===== src/rtl/dps_irq_arbiter.sv =====
// rtl/dps_irq_arbiter.sv - four-source round-robin interrupt arbiter with mask and device ack pulse
module dps_irq_arbiter (
  input  logic       iCLOCK,
  input  logic       inRESET,
  input  logic [3:0] iDEV_IRQ,
  output logic [3:0] oDEV_ACK,
  input  logic       iMASK_VALID,
  input  logic [3:0] iMASK_DATA,
  output logic [3:0] oMASK,
  output logic       oIRQ_VALID,
  output logic [1:0] oIRQ_NUM,
  input  logic       iIRQ_ACK
);

  typedef enum logic [1:0] {
    IDLE = 2'd0,
    REQ  = 2'd1,
    ACK  = 2'd2,
    GAP  = 2'd3
  } state_t;

  state_t     state;
  state_t     state_next;
  logic [1:0] b_num;
  logic [1:0] b_rr_ptr;
  logic [3:0] b_mask;
  logic [3:0] eff_req;
  logic [1:0] winner;
  logic [1:0] idx;
  logic       found;

  assign eff_req = iDEV_IRQ & b_mask;

  // Scan upward from the round-robin pointer, wrapping naturally in 2 bits.
  always_comb begin
    winner = b_rr_ptr;
    found  = 1'b0;
    idx    = 2'd0;
    for (int i = 0; i < 4; i++) begin
      idx = b_rr_ptr + 2'(i);
      if (!found && eff_req[idx]) begin
        winner = idx;
        found  = 1'b1;
      end
    end
  end

  always_ff @(posedge iCLOCK or negedge inRESET) begin
    if (!inRESET) begin
      state <= IDLE;
    end else begin
      state <= state_next;
    end
  end

  always_comb begin
    state_next = state;
    case (state)
      IDLE:    if (found) state_next = REQ;
      REQ:     if (iIRQ_ACK) state_next = ACK;
      ACK:     state_next = GAP;
      GAP:     state_next = IDLE;
      default: state_next = IDLE;
    endcase
  end

  always_ff @(posedge iCLOCK or negedge inRESET) begin
    if (!inRESET) begin
      b_num    <= 2'd0;
      b_rr_ptr <= 2'd0;
      b_mask   <= 4'hF;
    end else begin
      if (state == IDLE && found) begin
        b_num <= winner;
      end
      if (state == ACK) begin
        b_rr_ptr <= b_num + 2'd1;
      end
      if (iMASK_VALID) begin
        b_mask <= iMASK_DATA;
      end
    end
  end

  always_comb begin
    oIRQ_VALID = (state == REQ);
    oIRQ_NUM   = b_num;
    oMASK      = b_mask;
    oDEV_ACK   = (state == ACK) ? (4'b0001 << b_num) : 4'b0000;
  end

endmodule

===== config.mk =====
export PLATFORM = asap7
export DESIGN_NAME = dps_irq_arbiter
export DESIGN_NICKNAME = d
export VERILOG_FILES = /design/src/rtl/dps_irq_arbiter.sv
export SDC_FILE = /design/constraint.sdc
export NUM_CORES = 1
export LEC_CHECK = 0
export ABC_AREA = 1
export BUFFER_PORTS_ARGS = -buffer_cell BUFx2_ASAP7_75t_R
export CAP_MARGIN = 15
export CORE_AREA = 1 1 7 7.2
export CORNER = BC
export CTS_CLUSTER_SIZE = 24
export DETAILED_ROUTE_END_ITERATION = 8
export DIE_AREA = 0 0 8 8.2
export SYNTH_ARGS = -nofsm -noshare
export SYNTH_HDL_FRONTEND = slang
export SYNTH_SLANG_ARGS = --single-unit

===== constraint.sdc =====
# times in ps, capacitances in fF
create_clock -name iCLOCK -period 590 [get_ports iCLOCK]
set_input_delay 88.5 -clock iCLOCK [delete_from_list [all_inputs] [get_ports iCLOCK]]
set_output_delay 88.5 -clock iCLOCK [all_outputs]
set_load 5 [all_outputs]

Word-level counts from Yosys, hierarchy flattened
Index checks and enable logic that the tools add are counted.
- flip-flop bits (word level): 10
- bits of input ports: 12
- output and inout port bits: 11
- add/subtract/negate cells: 4
- order comparisons: 4
- eq/ne operators: 5
- shift operators: 1
- mux-type cells: 19
- bitwise gates (word level): 1
- reductions and logical operators: 9
- operator list (operator ; number):
    less-than comparator 2 x 3 -> 1 bit (second input constant) ; 4
    2-to-1 mux 2 bit ; 5
    binary-select mux 1 bit (select 2 bit) ; 4
    2-to-1 mux 1 bit ; 8
    case mux 2 bit (4 select lines) ; 1
    adder 2 x 1 -> 2 bit (second input constant) ; 2
    adder 2 bit (second input constant) ; 2
    bitwise AND 4 bit ; 1
    == test 2 bit (second input constant) ; 2
    logical AND 1 bit ; 4
    2-to-1 mux 4 bit ; 1
    left shift 1 x 2 -> 4 bit (first input constant) ; 1
    zero test 1 bit ; 3
    == test 2 x 1 -> 1 bit (second input constant) ; 1
    zero test 2 bit ; 1
    != test 2 x 1 -> 1 bit (second input constant) ; 1
    != test 2 bit (second input constant) ; 1
    AND reduction 2 bit ; 1

Longest topological paths before layout
Gate-level depths: netlist of the first run.
- depth in word-level cells: 15
- mapped depth: 11

Least setup slack after synthesis of the first run
No wires, ideal clock.
- kind: in2reg
- start point: input iDEV_IRQ[0]
- end point: register b_num[1], in the netlist oIRQ_NUM[1]
- setup time: 14.8 ps
- data arrival time: 209.0 ps
- data required time: 575.2 ps
- path slack: 366.2 ps
- cell stages on the path: 8
- path through: AOI21x1 -> OAI21x1 -> NAND2x1 -> NAND2x2 -> OR2x6 -> OA21x2 -> OR2x2 -> NAND2x2
- longest elaborated chain between the ends: 14
- RTL lines (element ; RTL line ; RTL):
    from (decl) ; 5 ; input logic [3:0] iDEV_IRQ,
    bitwise AND 4 bit * ; 32 ; assign eff_req = iDEV_IRQ & b_mask;
    binary-select mux 1 bit (select 2 bit) ; 41 ; if (!found && eff_req[idx]) begin
    2-to-1 mux 1 bit (implied by the code) ; 41 ;
    2-to-1 mux 1 bit ; 41 ;
    zero test 1 bit ; 41 ;
    logical AND 1 bit ; 41 ;
    2-to-1 mux 1 bit ; 41 ;
    zero test 1 bit ; 41 ;
    logical AND 1 bit ; 41 ;
    2-to-1 mux 1 bit ; 41 ;
    zero test 1 bit ; 41 ;
    logical AND 1 bit ; 41 ;
    2-to-1 mux 1 bit ; 41 ;
    logical AND 1 bit ; 73 ; if (state == IDLE && found) begin
    to (signal assigned) ; 74 ; b_num <= winner;
    to (decl) ; 24 ; logic [1:0] b_num;
Mark *: on every way between the ends. The rest lies on a longest branch, timed or not. The select of a mux whose other input is x is not followed.
A chain may end at the register's enable or synchronous reset.

Worst setup path after layout of the first run
- start point: register b_rr_ptr[0]
- end point: register b_num[1], in the netlist oIRQ_NUM[1]
- longest elaborated chain between the ends: 13
- RTL lines (element ; RTL line ; RTL):
    from (decl) ; 25 ; logic [1:0] b_rr_ptr;
    from (signal assigned) ; 77 ; b_rr_ptr <= b_num + 2'd1;
    parallel branches: the longest is 13 deep, another holds adder 2 x 1 -> 2 bit ; n/a ;
Parallel ways; which one is timed is not known. The select of a mux whose other input is x is not followed.

==> impl_results.md, run 1 <==
* Result of the run: completed
* Worst reg-to-reg setup slack at 300 ps
* HPWL Detailed at ~200 um
* Die X at 8 um
* Setup repair bufs after CTS at 0
* Number of instances in the synthesized netlist at 111
* # DRC at 0
* Rel. slew slack at 65.0%
* Routed Antenna Nets at 0
* Crit-path max cell delay at 88 ps
* TritonCTS clock tree: done
* Worst min-delay path class: in2async
* Die area at 65.6 um^2
* Count of buffers inserted at the top-level ports at 22
* Final wirelength at 232 um
* Avg Synthesized Cell Area at approximately 0.12 um^2
* DRC violation total after the first TritonRoute iteration at 36
* GR Util All Layers at 4.77%
* Seq/Total Area, Yosys at about 28%
* Proportion of netlist area held by the largest area contributor at 27.9%
* Instance area after placement at between 15 and 20 um^2
* Diodes inserted at 0
* I/O Pins at 23
* Die Ht at 8.20 um
* P&R area growth vs syn at 21.6%
* Fin. Hold Viols at 0
* NumNets Final at 155
* Clock slew at reported path FFs at 14 ps
* Static leakage at 7.69 nW
* Top cells by area in the synthesized netlist: DFFASRHQNx1 (28%), OAI21x1 (15%), AOI21x1 (11%)
* M2 WL at 91 um
* Hold-fix buffers, CTS at 0
* Power per standard cell area at 15900 nW/um^2
* Post-synth top area cell: DFFASRHQNx1
* Number of sinks on the clock net at 10
* VDD IR-drop max at 2.73 mV
* Standard-cell row count at 22
* Dominant cell type by count on the critical path: NAND2x2
* Number of violations of the max-capacitance limit at 0
* Synth warn at 1
* Worst Skew at 1.64 ps
* Wire length per cell at 1.25 um
* Critical path startpoint category: flop
* Finished layout cell area at 16.5 um^2
* Maximum number of pins on one net before global-route repair at 13
* Overall Power at approximately 0.26 mW
* TritonCTS buffer count at 3
* Deepest level of the CTS H-tree at 1
* Final cell count without fillers at 185
* Achievable Freq at 3.45 GHz
* Worst setup path start: b_rr_ptr[0]
* Total count of max-transition violations in the final report at 0
* Initial cell density of the core at 38.5%
* RR Startpoint: b_rr_ptr[0]
* Post-route setup TNS at 0 ps
* Signal arrival time at the worst endpoint at approximately 310 ps
* Vias in the first global route at 969
* #FFs+latches synth at 10
* Required time at the worst-slack endpoint at 606 ps
* Most frequent cell after synthesis: INVx1
* Top flip-flop cell by instance count after synthesis: DFFASRHQNx1
* Total overflow reported by the global router at 0
* Wire length of the first global-routing pass at 399 um
* Per-cell via count in the routed design at 5.28
* Clk Tree Root Cell: BUFx2
* Crit-path leading delay family: flip-flops
* Cell-by-cell trace of the critical path: INVx2, AOI21x1, OAI21x1, NAND2x1, NAND2x2, OR2x6, OA21x2, OR2x2, NAND2x2
* Biggest fanout along the worst timing path at 12
* Number of buffers and inverters on the critical path at 1
* Synth unique cells at 24
* RSZ-0062 raised after global routing: false
* Critical Path Sink Type: flop
* Cell at the slowest stage of the critical path: DFFASRHQNx1
* First-pass iteration count of the detailed router at 2
* Count of placed standard cells including taps at roughly 180
* Proportion of register bits with asynchronous set or reset after synthesis at 100%
* Via count at 976
* Slew at the pin with the worst max-slew slack at between 100 and 150 ps
* Crit Path Category: reg2reg
* M3 WL at between 100 and 150 um
* Top cells by instance count after synthesis: INVx1 (19), OAI21x1 (18), AOI21x1 (13), NOR2x1 (11), DFFASRHQNx1 (10)
* Area of the core at 35.3 um^2
* Ratio of final minimum period to clock period at 49.2%
* Final setup violation count at 0
* Area of the mapped netlist at 13.6 um^2
* Worst-skew pair later-pin latency at ~29 ps
* Amount of wire on M4 after detailed routing at 13 um
* RD Place Congestion at 0.499
* Time the final worst path needs with I/O delays and setup at 290 ps
* Max Root-Sink Buffers at 2
* Share of final-layout standard cells stronger than drive strength 1 at 27.7%
* Post-cts sizing count at 0
-- cells by family after synthesis --
family / after synthesis / share of synthesized area (%)
AOI/OAI and AO/OA: 41 / 33.8
xor gates and xnor gates: 2 / 2.47
and+or+nand+nor: 33 / 24.8
other: 1 / 0.322
buffers and inverters: 24 / 10.7
DFF: 10 / 27.9
-- registers in the layout, summed over array words and instances, names as in the netlist --
name	count
b_rr_ptr	2
oIRQ_NUM	2
oMASK	4
state	2
-- power by group --
group          leakage [nW]  switching [mW]  internal (mW)
Clock                 0.130         0.00832        0.00685
Sequential             1.15          0.0197         0.0356
Combinational          6.41           0.115         0.0771
Total                  7.69           0.143          0.120
-- cell usage in the layout (no fill, tap or decap) --
cell         instances
NOR2x1              11
OR3x1                1
DFFASRHQNx1         10
INVx1               19
OR2x2                2
BUFx2               25
INVx2                1
AO21x1               6
OR2x6                1
TIEHIx1             10
AOI21x1             13
NAND2x1              3
OA21x2               3
NAND3x1              3
AND3x1               6
XNOR2x2              1
AND2x2               3
OAI21x1             18
NAND2x2              3
AO221x1              1
XOR2x1               1
-- cell type report --
type                       count  area (um^2)
tie                           10        0.437
timing repair buffer          22         1.60
sequential                    10         3.79
multi-input combinational     76         8.30
clock buffer                   3        0.219
fill                         188         18.8
tap                           44         1.28
inverter                      20        0.889
-- per-stage QoR --
stage | utilization (%) | setup WS (ps) | hold WS [ps]
CTS | 46.8 | 299 | 59.0
global placement | 46.2 | 305 | 59.1
floorplan | - | 366 | 55.9
finish | 46.8 | 300 | 58.5
detailed placement | 46.2 | 301 | 59.8
global route | 46.8 | 290 | 57.7
-- metal layers --
metal / up-vias / part of all wire [%] / global-route usage [%]
M2: 509 / 39 / 9.48
M4: 19 / 5.6 / 1.97
M1: 410 / - / -
M7: - / 0 / 0
M5: 0 / 6.9 / 2.71
M3: 38 / 48 / 9.34
M6: 0 / 0 / 0
-- path summary, 6_finish.rpt --
kind                               end  depth (start not counted)
max                        oIRQ_NUM[1]                          9
max in group asynchronous     oMASK[1]                          1
min                        oIRQ_NUM[1]                          1
min reg2reg                oIRQ_NUM[1]                          2
min in group iCLOCK        oIRQ_NUM[1]                          2
max reg2reg                oIRQ_NUM[1]                          9
Note: power is estimated with default switching activity, not from simulation.
==> inputs of run 2 (changes only) <==
clock period = 250 ps   (was 590 ps; I/O delays follow)
==> impl_results.md, run 2 (same netlist as run 1, synthesis figures left out) <==
* Cell at the slowest stage of the critical path: DFFASRHQNx1
* Overall Power at 0.648 mW
* Crit-path leading delay family: simple AND/OR/NAND/NOR gates
* Signal arrival time at the worst endpoint at 250 ps
* TritonCTS buffer count at 3
* Fillcell total at roughly 200
* Most frequent standard cell in the layout excluding fill and tap cells: BUFx2
* Max Root-Sink Buffers at 2
* Area of the core at 35.3 um^2
* Per-cell via count in the routed design at ~5.4
* First-pass iteration count of the detailed router at 2
* RR Startpoint: b_rr_ptr[0]
* Number of violations of the max-capacitance limit at 0
* I/O Pins at 23
* Die X at around 8 um
* GR Util All Layers at 5.00%
* Worst-skew pair later-pin latency at 30 ps
* Worst setup slack after placement at a little over 20 ps
* Biggest fanout along the worst timing path at 11
* Fin. Hold Viols at 0
* Crit path depth at 9
* Cell-by-cell trace of the critical path: BUFx3, XOR2x1, OAI21x1, NAND2x2, NAND2x2, OR2x6, OA21x2, OR2x2, NAND2x2
* Share of final-layout standard cells stronger than drive strength 1 at between 30 and 40%
* Die Ht at between 8 and 9 um
* Clock slew at reported path FFs at ~16 ps
* Die area at 65.6 um^2
* Initial cell density of the core at 38.5%
* Post-route setup TNS at 0 ps
* DRC violation total after the first TritonRoute iteration at 31
* Required time at the worst-slack endpoint at 267 ps
* Routed Antenna Nets at 0
* Crit Path Category: reg2reg
* Max FFs per register at 4
* Vias in the first global route at 1034
* Wire length per cell at 1.30 um
* Final setup violation count at 0
* Deepest level of the CTS H-tree at 1
* Total overflow reported by the global router at 0
* Register area at around 3.8 um^2
* P&R area growth vs syn at 25.4%
* NumNets Final at 159
* Power per standard cell area at 38000 nW/um^2
* Endpoint of the worst register-to-register path: oIRQ_NUM[1]
* # DRC at 0
* Worst Skew at 1.90 ps
* Via count at 1031
* Commonest cells after routing, fill and taps aside: BUFx2 (25), INVx1 (19), OAI21x1 (18), AOI21x1 (13), NOR2x1 (11)
* RSZ-0062 raised after global routing: false
* Setup repair bufs after CTS at 0
* Footprint of the multi-input gates at 8.30 um^2
* Critical path startpoint category: flop
* Achievable Freq at 4.29 GHz
* Rel. slew slack at about four fifths
* Number of sinks on the clock net at 10
* Diodes inserted at 0
* Total count of max-transition violations in the final report at 0
* RD Place Congestion at a little under 0.5
* Final wirelength at 247 um
* Static leakage at 8.13 nW
* Wire length of the first global-routing pass at 424 um
* Clk Tree Root Cell: BUFx2
* Worst path setup slack after routing at 17.1 ps
* Ratio of final minimum period to clock period at between 90% and 100%
* Number of buffers and inverters on the critical path at 1
* Maximum number of pins on one net before global-route repair at 13
* Hold-fix buffers, CTS at 0
* HPWL Detailed at roughly 210 um
* Dominant cell type by count on the critical path: NAND2x2
* Crit-path max cell delay at 46 ps
* Slew at the pin with the worst max-slew slack at 59.0 ps
* VDD IR-drop max at 7.88 mV
* Worst min-delay path class: in2async
* Result of the run: completed
* TritonCTS clock tree: done
* Count of buffers inserted at the top-level ports at 22
* Critical Path Sink Type: flop
* Worst reg-to-reg setup slack at ~17 ps
* Standard-cell row count at 22
* Post-cts sizing count at 0
* Minimum hold slack at 6.99 ps
* Number of cells on the worst reg-to-reg path at 9
* Time the final worst path needs with I/O delays and setup at 233 ps
-- run 2: cell count changes in the layout (fill, tap and decap cells not counted), sizes merged --
| cell | before | now |
|---|---|---|
| BUF | 25 | 30 |
-- run 2: how the worst max path moves through the flow --
stage,start,to,slack [ps]
6_report,b_rr_ptr[0],oIRQ_NUM[1],17
2_1_floorplan,oMASK[1],oIRQ_NUM[1],29
5_1_grt,b_rr_ptr[0],oIRQ_NUM[1],12
3_5_place_dp,b_rr_ptr[0],oIRQ_NUM[1],20
4_1_cts,b_rr_ptr[0],oIRQ_NUM[1],19
3_3_place_gp,b_rr_ptr[0],oIRQ_NUM[1],25
-- run 2: layout make-up --
| class | count | share of cell area, % |
|---|---|---|
| tie | 10 | 2.57 |
| inverter | 20 | 5.22 |
| clock buffer | 4 | 2.31 |
| timing repair buffer | 26 | 11.5 |
| multi-input combinational | 76 | 48.7 |
| sequential | 10 | 22.2 |
| tap | 44 | 7.53 |
-- run 2: report_power, final --
group | switching, mW | total [mW] | internal, mW | leakage (nW)
sequential | 0.0287 | 0.113 | 0.0838 | 1.15
combinational | 0.294 | 0.479 | 0.185 | 6.69
clock | 0.0221 | 0.0560 | 0.0339 | 0.283
-- run 2: stage by stage --
| step | area (um^2) | utilization [%] | std cells |
|---|---|---|---|
| final | 17.0 | 48.3 | 190 |
| after global routing | 17.0 | 48.3 | 190 |
| after CTS | 17.0 | 48.3 | 190 |
| after detailed placement | 16.7 | 47.2 | 186 |
| after global placement | 16.7 | 47.2 | 186 |
| after floorplan | 14.0 | - | 120 |
-- run 2: metal layers --
| metal | wire, um | track usage [%] | up-vias |
|---|---|---|---|
| M6 | 0 | 0 | 0 |
| M3 | 120 | 9.92 | 42 |
| M5 | 14 | 2.38 | 0 |
| M2 | 96 | 10.2 | 551 |
| M7 | 0 | 0 | - |
| M1 | - | - | 419 |
| M4 | 16 | 1.97 | 19 |
